`config.mk`:
```
export PLATFORM = ihp-sg13g2
export DESIGN_NAME = mul16_sequencer
export DESIGN_NICKNAME = d
export VERILOG_FILES = /design/src/rtl/mul16_sequencer_pkg.sv /design/src/rtl/mul_accum_32.sv /design/src/rtl/mul16_sequencer.sv
export SDC_FILE = /design/constraint.sdc
export NUM_CORES = 1
export LEC_CHECK = 0
export ABC_CLOCK_PERIOD_IN_PS = 3200
export BUFFER_PORTS_ARGS = -buffer_cell sg13g2_buf_2
export CELL_PAD_IN_SITES_DETAIL_PLACEMENT = 0
export CELL_PAD_IN_SITES_GLOBAL_PLACEMENT = 1
export CORE_MARGIN = 20
export CORE_UTILIZATION = 25
export CTS_CLUSTER_SIZE = 6
export DETAILED_ROUTE_END_ITERATION = 8
export GPL_TIMING_DRIVEN = 0
export PLACE_DENSITY = 0.62
export SYNTH_ARGS = -nofsm -noshare
export SYNTH_HDL_FRONTEND = slang
export SYNTH_SLANG_ARGS = --single-unit
```
`constraint.sdc`:
```
create_clock -name clk -period 3.2 [get_ports clk]
set_input_delay 0.64 -clock clk [delete_from_list [all_inputs] [get_ports clk]]
set_output_delay 0.64 -clock clk [all_outputs]
set_load 0.03 [all_outputs]
```
`src/rtl/mul16_sequencer_pkg.sv`:
```
// Shared definitions for the 16x16 multiply sequencer.
// - state_t     : FSM state encoding (IDLE=0, STEP=1, DONE=2)
// - shift_sel_t : accumulator shift select for the four 8x8 sub-products
// - step_shift  : maps step index k to its shift (0/8/8/16)
package mul16_sequencer_pkg;

  typedef enum logic [1:0] {
    ST_IDLE = 2'd0,
    ST_STEP = 2'd1,
    ST_DONE = 2'd2
  } state_t;

  typedef enum logic [1:0] {
    SH_0  = 2'd0,
    SH_8  = 2'd1,
    SH_16 = 2'd2
  } shift_sel_t;

  localparam logic [1:0] STEP_LAST = 2'd3;

  // k=0: lo*lo (<<0), k=1/2: cross terms (<<8), k=3: hi*hi (<<16)
  function automatic shift_sel_t step_shift(input logic [1:0] k);
    case (k)
      2'd0:    step_shift = SH_0;
      2'd1:    step_shift = SH_8;
      2'd2:    step_shift = SH_8;
      default: step_shift = SH_16;
    endcase
  endfunction

endpackage

```
`src/rtl/mul_accum_32.sv`:
```
// 32-bit accumulator with synchronous clear and shifted add of a 16-bit term.
// Ports:
//   clk, reset : clock, synchronous active-high reset (acc -> 0)
//   clear      : load zero (takes priority over add_en)
//   add_en     : acc <= acc + ({16'b0, add_in} << shift)
//   add_in     : 16-bit sub-product
//   shift_sel  : shift select (0, 8 or 16)
//   acc        : registered accumulator value
module mul_accum_32
  import mul16_sequencer_pkg::*;
(
  input  logic        clk,
  input  logic        reset,
  input  logic        clear,
  input  logic        add_en,
  input  logic [15:0] add_in,
  input  shift_sel_t  shift_sel,
  output logic [31:0] acc
);

  logic [31:0] term;

  always_comb begin
    term = 32'd0;
    case (shift_sel)
      SH_0:    term = {16'd0, add_in};
      SH_8:    term = {8'd0, add_in, 8'd0};
      SH_16:   term = {add_in, 16'd0};
      default: term = 32'd0;
    endcase
  end

  // The full product never exceeds 0xFFFE0001, so no carry-out is kept.
  always_ff @(posedge clk) begin
    if (reset) begin
      acc <= 32'd0;
    end else if (clear) begin
      acc <= 32'd0;
    end else if (add_en) begin
      acc <= acc + term;
    end
  end

endmodule

```
`src/rtl/mul16_sequencer.sv`:
```
// Unsigned 16x16 -> 32 multiply by time-sharing one external 8x8 core.
// Four sub-products are issued in order (lo*lo, lo*hi, hi*lo, hi*hi) and
// accumulated with shifts 0/8/8/16.
// Handshakes: a transfer happens on a rising edge where valid & ready are both
// high; out_valid/out_p hold steady until out_ready; mul_* advances only on
// edges where mul_req & mul_gnt.
// Ports:
//   clk, reset            : clock, synchronous active-high reset
//   in_valid/in_ready     : operand handshake (ready only in IDLE)
//   in_a, in_b            : 16-bit unsigned operands
//   out_valid/out_ready   : result handshake
//   out_p                 : 32-bit product (keeps last value in IDLE)
//   mul_req/mul_gnt       : request/grant to the shared 8x8 core
//   mul_a, mul_b, mul_p   : core operands (0 outside STEP) and its product
module mul16_sequencer
  import mul16_sequencer_pkg::*;
(
  input  logic        clk,
  input  logic        reset,
  input  logic        in_valid,
  output logic        in_ready,
  input  logic [15:0] in_a,
  input  logic [15:0] in_b,
  output logic        out_valid,
  input  logic        out_ready,
  output logic [31:0] out_p,
  output logic        mul_req,
  input  logic        mul_gnt,
  output logic [7:0]  mul_a,
  output logic [7:0]  mul_b,
  input  logic [15:0] mul_p
);

  state_t      state;
  logic [1:0]  k;
  logic [15:0] a_q;
  logic [15:0] b_q;
  logic        accept;
  logic        step_fire;

  assign accept    = (state == ST_IDLE) && in_valid;
  assign step_fire = (state == ST_STEP) && mul_gnt;

  always_ff @(posedge clk) begin
    if (reset) begin
      state <= ST_IDLE;
      k     <= 2'd0;
      a_q   <= 16'd0;
      b_q   <= 16'd0;
    end else begin
      case (state)
        ST_IDLE: begin
          if (in_valid) begin
            a_q   <= in_a;
            b_q   <= in_b;
            k     <= 2'd0;
            state <= ST_STEP;
          end
        end
        ST_STEP: begin
          if (mul_gnt) begin
            k <= k + 2'd1;
            if (k == STEP_LAST) state <= ST_DONE;
          end
        end
        ST_DONE: begin
          if (out_ready) state <= ST_IDLE;
        end
        default: state <= ST_IDLE;
      endcase
    end
  end

  // Decoded from registered state only: no path from mul_gnt to mul_req/mul_a/mul_b.
  always_comb begin
    mul_a = 8'd0;
    mul_b = 8'd0;
    if (state == ST_STEP) begin
      case (k)
        2'd0:    begin mul_a = a_q[7:0];  mul_b = b_q[7:0];  end
        2'd1:    begin mul_a = a_q[7:0];  mul_b = b_q[15:8]; end
        2'd2:    begin mul_a = a_q[15:8]; mul_b = b_q[7:0];  end
        default: begin mul_a = a_q[15:8]; mul_b = b_q[15:8]; end
      endcase
    end
  end

  assign mul_req   = (state == ST_STEP);
  assign in_ready  = (state == ST_IDLE);
  assign out_valid = (state == ST_DONE);

  mul_accum_32 u_accum (
    .clk       (clk),
    .reset     (reset),
    .clear     (accept),
    .add_en    (step_fire),
    .add_in    (mul_p),
    .shift_sel (step_shift(k)),
    .acc       (out_p)
  );

endmodule

```
==> results.yml, run 1 <==
setup_path:
  reg2reg_slack_ps: 120
  critical_path.max_stage_delay_ps: 240
  critical_path.endpoint_type: "register"
  start_kind: "input port"
  crit_cells: 16
  cp_num_buf_inv: 4
  critical_path_cell_by_cell: "buf_1 -> buf_2 -> mux2_2 -> a22oi_1 -> buf_2 -> xnor2_1 -> nand4_1 -> or4_1 -> or4_1 -> buf_4 -> a221oi_1 -> nand2_1 -> a221oi_1 -> nor4_1 -> a221oi_1 -> mux2_1"
  worst_r2r_path_depth: 16
  path_common_cell: "sg13g2_a221oi_1"
  worst-endpoint-arrival_ps: 3300
  worstPathMaxFanout: 8
  family_of_cells_with_the_greatest_summed_delay_on_the_critical_path: "simple AND/OR/NAND/NOR gates"
  crit_type: "in2reg"
  critical_path.slowest_cell: "sg13g2_or4_1"
  cp.required_ps: 3390
global_route:
  grt_first_pass_wirelength_um: 48050
  gr-usage-all-layers_pct: 6.953
  globalRoute.totalOverflow: 0
  number_of_global_route_vias_before_repair: 6808
  grt_start_max_net_pins: 17
  initial_antenna_violation_count: 0
timing:
  layout_worst_path_cycle_share_pct: 96.98
  final-hold-violation-count: 0
  tightestPinTransition_ps: 317.2
  hold-worst-slack_ps: 279.7
  drv_fanout: 1
  setup_viol: 0
  fmax_ghz: 0.3222
  maxSlewViolCount: 0
  fin_skew_ps: 15.92
  timing.max_slew.rel_slack_pct: 87.35
  finalCriticalPeriod_ps: 3103
hold_path:
  holdPathStages: 1
  holdCritPathClass: "reg2reg"
route:
  antenna_left: 0
  drtPass1Iterations: 5
  vias_per_cell: 5.953
  vias: 6816
  totalWireLength_um: 32210
  route.detailed.wl_per_inst_um: 28.13
  post-route-drc-count: 0
  initialDrtViolationCount: 377
pwr:
  power.leakage_nw: 1841
  cellPowerDensity_mw_per_mm2: 191.0
  max-vdd-ir-drop_v: 0.008025
  report.power.total_mw: 2.613
die:
  die_height_um: 249.0
  floorplan.core_area_mm2: 0.04262
  num_io_pins: 104
  dieArea_mm2: 0.06201
  tap_cells: 0
  initial_core_util_pct: 25.63
  placementRows: 54
  die_w_um: 249.0
yosys:
  synth-xor-area-share_pct: 6.778
  portion_of_netlist_area_occupied_by_mux_cells_pct: 2.824
  synth.yosys.warnings: 1
  ys_seq_elements: 68
  synth_compound_gate_area_share_pct: 21.05
  syn-instance-count: 883
  syn-mean-instance-area_um2: 12.37
  main_combinational_cell_family_by_area_after_synthesis: "simple AND/OR/NAND/NOR gates"
  ys_seq_area_share_pct: 30.50
  synthesis.area_mm2: 0.01092
  count_of_unique_library_cells_instantiated_by_yosys: 34
  yosys.area_share.simple_pct: 30.92
clock_network:
  cts.htree.levels: 4
  clock-root-buffer: "sg13g2_buf_8"
  clock_tree_from_tritoncts: "built"
  cts.reportedPaths.clkPinSlew_ps: 30
  tritoncts.num_buffers: 17
  tritoncts_num_sinks: 68
  insertion_delay_ps: 310
  cts_max_path_buffers: 2
status:
  status: "complete, but fails checks"
  failed_checks: "max-fanout violations"
place:
  place.detailed.instances: 1089
  dp_hpwl_um: 26070
  final_estimated_routing_congestion_in_global_placement: 0.5350
  io_buffers: 92
finish:
  antenna_cells: 0
  finalNonFillerCells: 1145
  final_util_pct: 32.10
  post_route_cells_drive_above_1_share_pct: 13.10
  finalNetCount: 1188
  num-fill-cells: 3005
  flow.area_growth_from_synthesis_pct: 25.27
run:
  timing.max_cap.violations: 0
==> kinds of logic (layout without fill, tap and decap cells) <==
family / after synthesis / after routing
simple gates: 402 / 402
buf+inv: 117 / 312
other cells: 1 / 68
mux: 17 / 17
xor+xnor: 51 / 51
flops: 68 / 68
compound gates: 227 / 227
==> registers in the layout (all words and copies together), names as in the netlist <==
signal	cells
a_q	16
k	2
u_accum.acc	32
state	2
b_q	16
==> worst register-to-register path, stage by stage (launching register included) <==
cell	delay, ps
sg13g2_dfrbpq_1	210
sg13g2_buf_16	90
sg13g2_buf_2	120
sg13g2_xor2_1	200
sg13g2_buf_2	140
sg13g2_a221oi_1	120
sg13g2_nor4_2	170
sg13g2_nand4_1	210
sg13g2_or4_1	220
sg13g2_or4_1	240
sg13g2_buf_4	120
sg13g2_a221oi_1	230
sg13g2_nand2_1	200
sg13g2_a221oi_1	240
sg13g2_nor4_1	80
sg13g2_a221oi_1	180
sg13g2_mux2_1	200
==> timing repair <==
action / CTS / global route
endpoints found under the setup margin: 3 / 3
hold buffers: 0 / 0
gates resized for setup: 6 / 15
setup buffers: 8 / 20
cloned: 0 / 0
pin swaps: 7 / 13
==> power by group <==
part,switching [mW],internal [mW]
registers,0.0112,1.19
clock network,0.354,0.760
logic,0.189,0.109
total,0.554,2.06
==> routing by layer <==
layer	up-vias	routed length (um)	global-route usage, %	share of wire, %
Metal5	-	0	0	0
Metal3	144	15440	11.97	48
Metal2	3172	15940	16.26	49
Metal4	0	823	0	2.6
Metal1	3500	-	-	-
==> cell usage in the layout, fill, tap and decap left out, drive strengths merged, types with 13 or more instances in the layout <==
master    n
tiehi    68
nand2   143
and2     32
buf     271
xor2     13
a221oi   25
o21ai    66
xnor2    38
mux2     17
nand3    28
nand2b   23
a22oi    35
a21oi    91
nor3     16
nor2b    17
nor2     91
inv      41
dfrbpq   68
==> through the flow <==
stage	cell area, um^2	TNS (ps)	worst slack, ps
finish	13680	0	96.67
global route	13680	-11.23	-11.23
CTS	13490	0	0.4001
detailed placement	12580	-747.8	-374.1
global placement	12240	-457.2	-265.8
floorplan	11410	0	291.4
==> Yosys cell counts <==
library cell / count / area, um^2
sg13g2_a221oi_1: 25 / 362.9
sg13g2_nand2_1: 143 / 1038
sg13g2_or3_1: 5 / 63.50
sg13g2_or3_2: 1 / 14.52
sg13g2_mux2_1: 17 / 308.4
sg13g2_buf_16: 1 / 45.36
sg13g2_nand3_1: 28 / 254.0
sg13g2_buf_4: 1 / 14.52
sg13g2_buf_1: 77 / 558.8
sg13g2_nor2_2: 1 / 10.89
sg13g2_nand4_1: 7 / 76.20
sg13g2_or4_1: 3 / 43.55
sg13g2_inv_1: 29 / 157.9
sg13g2_tiehi: 1 / 7.258
sg13g2_nor4_1: 5 / 54.43
sg13g2_nor3_1: 16 / 145.2
sg13g2_xnor2_1: 38 / 551.6
sg13g2_or2_1: 12 / 108.9
sg13g2_o21ai_1: 66 / 598.8
sg13g2_dfrbpq_1: 68 / 3331
sg13g2_and3_1: 8 / 101.6
sg13g2_nand2b_1: 23 / 208.7
sg13g2_and4_1: 1 / 14.52
sg13g2_xor2_1: 13 / 188.7
sg13g2_a22oi_1: 35 / 379.7
sg13g2_a21o_1: 10 / 127.0
sg13g2_nor2b_1: 17 / 154.2
sg13g2_a21oi_1: 90 / 816.5
sg13g2_nor4_2: 2 / 43.55
sg13g2_nand3b_1: 8 / 101.6
sg13g2_nor2_1: 90 / 653.2
sg13g2_and2_1: 32 / 290.3
sg13g2_a21oi_2: 1 / 14.52
sg13g2_buf_2: 9 / 81.65
==> area by class of cell <==
type | instances | area (um^2) | share of cell area (%)
multi-input combinational | 697 | 6764 | 49.44
clock inverter | 12 | 65.32 | 0.4774
clock buffer | 17 | 749.3 | 5.477
timing repair buffer | 167 | 1424 | 10.41
tie | 68 | 493.5 | 3.607
inverter | 29 | 157.9 | 1.154
buffer | 87 | 696.7 | 5.092
sequential | 68 | 3331 | 24.35
==> path summary, 6_finish.rpt <==
path	start	endpoint
worst max-delay path	mul_p[8]	u_accum.acc[30]
worst min-delay path	state[1]	state[0]
worst max register to register	k[0]	u_accum.acc[30]
worst min register to register	state[1]	state[0]
(Power assumes the default switching activity.)
==> run 2: changes to the inputs <==
Settings changed: GPL_TIMING_DRIVEN 0 to not set.
==> run 2 against run 1 <==
Compared with the run above: the flow still finishes with violations (max-fanout violations); die area did not move; combinational power fell by 9.0%; sequential share of layout area rose by 1.1 points; critical path depth rose by 1; first-iteration DRC count fell by 29%; critical path type is now reg2reg; largest cell class unchanged.
==> results.yml, run 2 (synthesis gave the netlist of run 1 again) <==
global_route:
  grt_first_pass_wirelength_um: 44580
  initial_antenna_violation_count: 0
  number_of_global_route_vias_before_repair: 6515
  grt_start_max_net_pins: 17
  globalRoute.totalOverflow: 0
  gr-usage-all-layers_pct: 6.335
die:
  num_io_pins: 104
  floorplan.core_area_mm2: 0.04262
  placementRows: 54
  die_w_um: 249.0
  tap_cells: 0
  die_height_um: 249.0
  initial_core_util_pct: 25.63
  dieArea_mm2: 0.06201
pwr:
  power.leakage_nw: 1880
  max-vdd-ir-drop_v: 0.002311
  cellPowerDensity_mw_per_mm2: 196.8
finish:
  flow.area_growth_from_synthesis_pct: 19.98
  most-common-layout-cells: "143 x sg13g2_nand2_1, 104 x sg13g2_buf_2, 90 x sg13g2_nor2_1, 90 x sg13g2_a21oi_1, 88 x sg13g2_buf_1"
  max_reg_flops: 32
  register_area_mm2: 0.003331
  register_bank_with_the_most_flops: "u_accum.acc"
  layout.cells.most_common: "sg13g2_nand2_1"
  num-fill-cells: 2980
  final_util_pct: 30.75
  top_regs: "u_accum.acc: 32 flops, a_q: 16 flops, b_q: 16 flops"
  antenna_cells: 0
  multi_input_comb_area_mm2: 0.006726
  finalNetCount: 1126
  post_route_cells_drive_above_1_share_pct: 11.63
setup_path:
  worst_r2r_path_depth: 17
  crit_type: "reg2reg"
  cp.required_ps: 3380
  worstPathMaxFanout: 8
  crit_path_start: "k[1]"
  critical_path.endpoint_type: "register"
  worstReg2RegEnd: "u_accum.acc[30]"
  timing.critical_path.to: "u_accum.acc[30]"
  reg2reg_slack_ps: 280
  start_kind: "register"
  timing.rr.start: "k[1]"
  worst-endpoint-arrival_ps: 3100
place:
  dp_hpwl_um: 24090
  io_buffers: 103
  final_estimated_routing_congestion_in_global_placement: 0.5341
clock_network:
  cts.reportedPaths.clkPinSlew_ps: 30
  insertion_delay_ps: 300
  tritoncts.num_buffers: 17
  cts_max_path_buffers: 2
  clock-root-buffer: "sg13g2_buf_8"
  cts.htree.levels: 4
  tritoncts_num_sinks: 68
  clock_tree_from_tritoncts: "built"
route:
  highest-signal-layer: "Metal4"
  totalWireLength_um: 29500
  metal3_wirelength_um: 14400
  drtPass1Iterations: 5
  post-route-drc-count: 0
  vias: 6372
  metal2Wirelength_um: 14510
  route.detailed.wl_per_inst_um: 27.24
  metal4RoutedLength_um: 592
  initialDrtViolationCount: 267
  antenna_left: 0
  vias_per_cell: 5.884
timing:
  fmax_ghz: 0.3419
  finalCriticalPeriod_ps: 2925
  layout_worst_path_cycle_share_pct: 91.40
  drv_fanout: 1
  setup_tns_ps: 0
  rsz0062_at_grt: "no"
  setup_viol: 0
  final-hold-violation-count: 0
  maxSlewViolCount: 0
  fin_skew_ps: 6.644
  timing.max_slew.rel_slack_pct: 86.54
  tightestPinTransition_ps: 337.4
run:
  timing.max_cap.violations: 0
status:
  failed_checks: "max-fanout violations"
  status: "complete, but fails checks"
hold_path:
  holdCritPathClass: "reg2reg"
  holdPathStages: 1
run 2: cell count changes in the layout (fill, tap and decap cells not counted), sizes merged:
cell  previous run  this run
buf            271       209
run 2: worst max-delay path: stages, from the launching register on:
cell and delay, ps:
sg13g2_dfrbpq_1 260, sg13g2_buf_1 190, sg13g2_inv_1 180, sg13g2_buf_1 160, sg13g2_a22oi_1 190, sg13g2_xnor2_1 130
sg13g2_nand2b_1 100, sg13g2_nor4_1 190, sg13g2_buf_1 140, sg13g2_a21oi_1 110, sg13g2_a221oi_1 180, sg13g2_buf_2 130
sg13g2_nor2_1 60, sg13g2_a221oi_1 210, sg13g2_a21oi_1 70, sg13g2_or3_1 160, sg13g2_a221oi_1 170, sg13g2_mux2_1 190
run 2: final cells by class:
class	instances	area share (%)
multi-input combinational	697	51.32
clock inverter	12	0.4984
inverter	29	1.204
sequential	68	25.42
timing repair buffer	192	12.07
tie	68	3.766
clock buffer	17	5.718
run 2: worst min path at each step:
stage	start	end	slack (ps)
floorplan	state[1]	state[0]	260
global placement	state[1]	state[0]	280
detailed placement	state[1]	state[0]	280
CTS	state[1]	state[0]	290
global route	state[1]	state[0]	300
finish	state[1]	state[0]	290
run 2: timing repair:
action / CTS / global route
hold buffers: 0 / 0
resized for setup: 0 / 0
setup buffers: 0 / 1
endpoints found under the setup margin: 0 / 1
run 2: metal layers:
layer | GRT usage [%] | up-vias
Metal5 | 0 | -
Metal4 | 0 | 0
Metal3 | 11.35 | 125
Metal2 | 14.25 | 2874
Metal1 | - | 3373
run 2: stage by stage:
step | total power [mW] | instance area (um^2) | hold slack, ps | cells | setup WS (ps)
2_1_floorplan | 1.393 | 11410 | 255.7 | 950 | 291.4
3_3_place_gp | 1.485 | 12280 | 278.1 | 1053 | 33.40
3_5_place_dp | 1.485 | 12280 | 279.7 | 1053 | 63.54
4_1_cts | 2.612 | 13100 | 289.6 | 1082 | 208.5
5_1_grt | 2.684 | 13110 | 303.5 | 1083 | 7.929
6_report | 2.579 | 13110 | 291.9 | 1083 | 275.2
run 2: where the power goes:
part           total (mW)  switching, mW  internal [mW]
clock                1.11          0.345          0.759
sequential           1.20         0.0145           1.19
combinational       0.272          0.173         0.0985
==> run 3: changes to the inputs <==
Settings changed: CTS_BUF_LIST set to sg13g2_buf_2.
==> run 3 against run 2 <==
Compared with the run above: the run still ends with max-fanout violations unresolved; first-iteration DRC count is 3.4% higher; design area is 4.5% lower; sequential power hardly changed; count of clock-buffer cells in the layout stayed put; sequential share of layout area is 1.2 points higher; register-to-register slack worse by 50 ps; critical endpoint unchanged; largest cell class unchanged.
==> results.yml, run 3 (synthesis gave the netlist of run 1 again) <==
setup_path:
  cp.required_ps: 3440
  crit_type: "reg2reg"
  worst-endpoint-arrival_ps: 3220
  critical_path_cell_by_cell: "buf_1 -> nor2b_1 -> buf_1 -> a22oi_1 -> xnor2_1 -> nand2b_1 -> nor4_1 -> buf_1 -> a21oi_1 -> a221oi_1 -> buf_2 -> nor2_1 -> a221oi_1 -> a21oi_1 -> or3_1 -> a221oi_1 -> mux2_1"
  family_of_cells_with_the_greatest_summed_delay_on_the_critical_path: "compound AO/OA/AOI/OAI gates"
  critical_path.max_stage_delay_ps: 290
  start_kind: "register"
  critical_path.endpoint_type: "register"
  worstPathMaxFanout: 8
  cp_num_buf_inv: 4
  critical_path.slowest_cell: "sg13g2_dfrbpq_1"
timing:
  maxSlewViolCount: 0
  setup_tns_ps: 0
  layout_setup_ws_ps: 220.8
  final-hold-violation-count: 0
  fmax_ghz: 0.3357
  tightestPinTransition_ps: 330.7
  drv_fanout: 1
  timing.max_slew.rel_slack_pct: 86.81
  layout_worst_path_cycle_share_pct: 93.10
  fin_skew_ps: 32.41
  setup_viol: 0
  finalCriticalPeriod_ps: 2979
  hold-worst-slack_ps: 305.6
finish:
  layout.cells.most_common: "sg13g2_nand2_1"
  flow.area_growth_from_synthesis_pct: 14.55
  final_util_pct: 29.36
  finalNetCount: 1126
  antenna_cells: 0
  post_route_cells_drive_above_1_share_pct: 11.73
  top_regs: "u_accum.acc: 32 flops, a_q: 16 flops, b_q: 16 flops"
  most-common-layout-cells: "143 x sg13g2_nand2_1, 121 x sg13g2_buf_2, 90 x sg13g2_nor2_1, 90 x sg13g2_a21oi_1, 88 x sg13g2_buf_1"
  max_reg_flops: 32
  final_non_filler_cell_area_mm2: 0.01251
  register_bank_with_the_most_flops: "u_accum.acc"
  num-fill-cells: 3040
global_route:
  initial_antenna_violation_count: 0
  groute.layer.metal4.usage_pct: 0.007067
  grt_start_max_net_pins: 17
  groute.layer.metal2.usage_pct: 14.35
  gr-usage-metal3_pct: 11.32
  grt_most_used_layer: "Metal2"
  gr-usage-all-layers_pct: 6.351
  globalRoute.totalOverflow: 0
  number_of_global_route_vias_before_repair: 6525
  grt_first_pass_wirelength_um: 44600
clock_network:
  insertion_delay_ps: 370
  clock-root-buffer: "sg13g2_buf_2"
  tritoncts_num_sinks: 68
  cts.htree.levels: 4
  clock_tree_from_tritoncts: "built"
  cts.reportedPaths.clkPinSlew_ps: 100
  cts.hold.buffers_added: 0
  tritoncts.num_buffers: 17
  cts_max_path_buffers: 2
place:
  dp_hpwl_um: 24090
  io_buffers: 103
  place_area_mm2: 0.01228
  place_ws_ps: 63.54
  final_estimated_routing_congestion_in_global_placement: 0.5341
die:
  tap_cells: 0
  die_w_um: 249.0
  floorplan.core_area_mm2: 0.04262
  placementRows: 54
  dieArea_mm2: 0.06201
  die_height_um: 249.0
  num_io_pins: 104
  initial_core_util_pct: 25.63
route:
  antenna_left: 0
  totalWireLength_um: 29580
  route.detailed.wl_per_inst_um: 27.32
  drtPass1Iterations: 4
  vias_per_cell: 5.877
  initialDrtViolationCount: 276
  post-route-drc-count: 0
  vias: 6365
pwr:
  power.leakage_nw: 1895
  max-vdd-ir-drop_v: 0.001685
  cellPowerDensity_mw_per_mm2: 145.2
status:
  failed_checks: "max-fanout violations"
  status: "complete, but fails checks"
run:
  timing.max_cap.violations: 0
hold_path:
  holdCritPathClass: "reg2reg"
==> run 3: timing repair <==
action                     4_1_cts  5_1_grt
setup buffers                    0        1
resized for setup                0        1
setup endpoints to repair        0        1
==> run 3: area by class of cell <==
class / count / area (um^2) / area share [%]
Clock buffer: 17 / 154.2 / 1.233
Clock inverter: 12 / 65.32 / 0.5220
Inverter: 29 / 159.7 / 1.276
Multi-Input combinational cell: 697 / 6726 / 53.76
Sequential cell: 68 / 3331 / 26.62
Tie cell: 68 / 493.5 / 3.944
Timing Repair Buffer: 192 / 1582 / 12.65
==> run 3: final timing paths <==
check / to / startpoint / slack (ps) / depth (start not counted)
setup / recovery: u_accum.acc[30] / k[1] / 220 / 17
hold / removal: state[0] / state[1] / 310 / 1
setup reg to reg: u_accum.acc[30] / k[1] / 220 / 17
hold reg to reg: state[0] / state[1] / 310 / 1
==> run 3: worst register-to-register path: cells and delay by family (launching register included) <==
kind	cells	stage delay, ps
buffers and inverters	4	640
flip-flops	1	290
XOR/XNOR	1	150
AND/OR/NAND/NOR	5	680
AO/OA/AOI/OAI	6	910
multiplexers	1	190
==> run 3: where the power goes <==
part / internal (mW) / switching (mW)
clock: 0.115 / 0.238
combinational: 0.0986 / 0.174
sequential: 1.17 / 0.0147
==> run 3: per-layer routing <==
layer	up-vias	wire [um]
Metal1	3368	-
Metal2	2879	14700
Metal3	116	14390
Metal4	2	484
Metal5	-	10
==> run 3: metrics by stage <==
stage / cells / total power, mW
after global placement: 1053 / 1.485
after global routing: 1083 / 1.912
after CTS: 1082 / 1.840
after floorplan: 950 / 1.393
after detailed placement: 1053 / 1.485
final: 1083 / 1.816
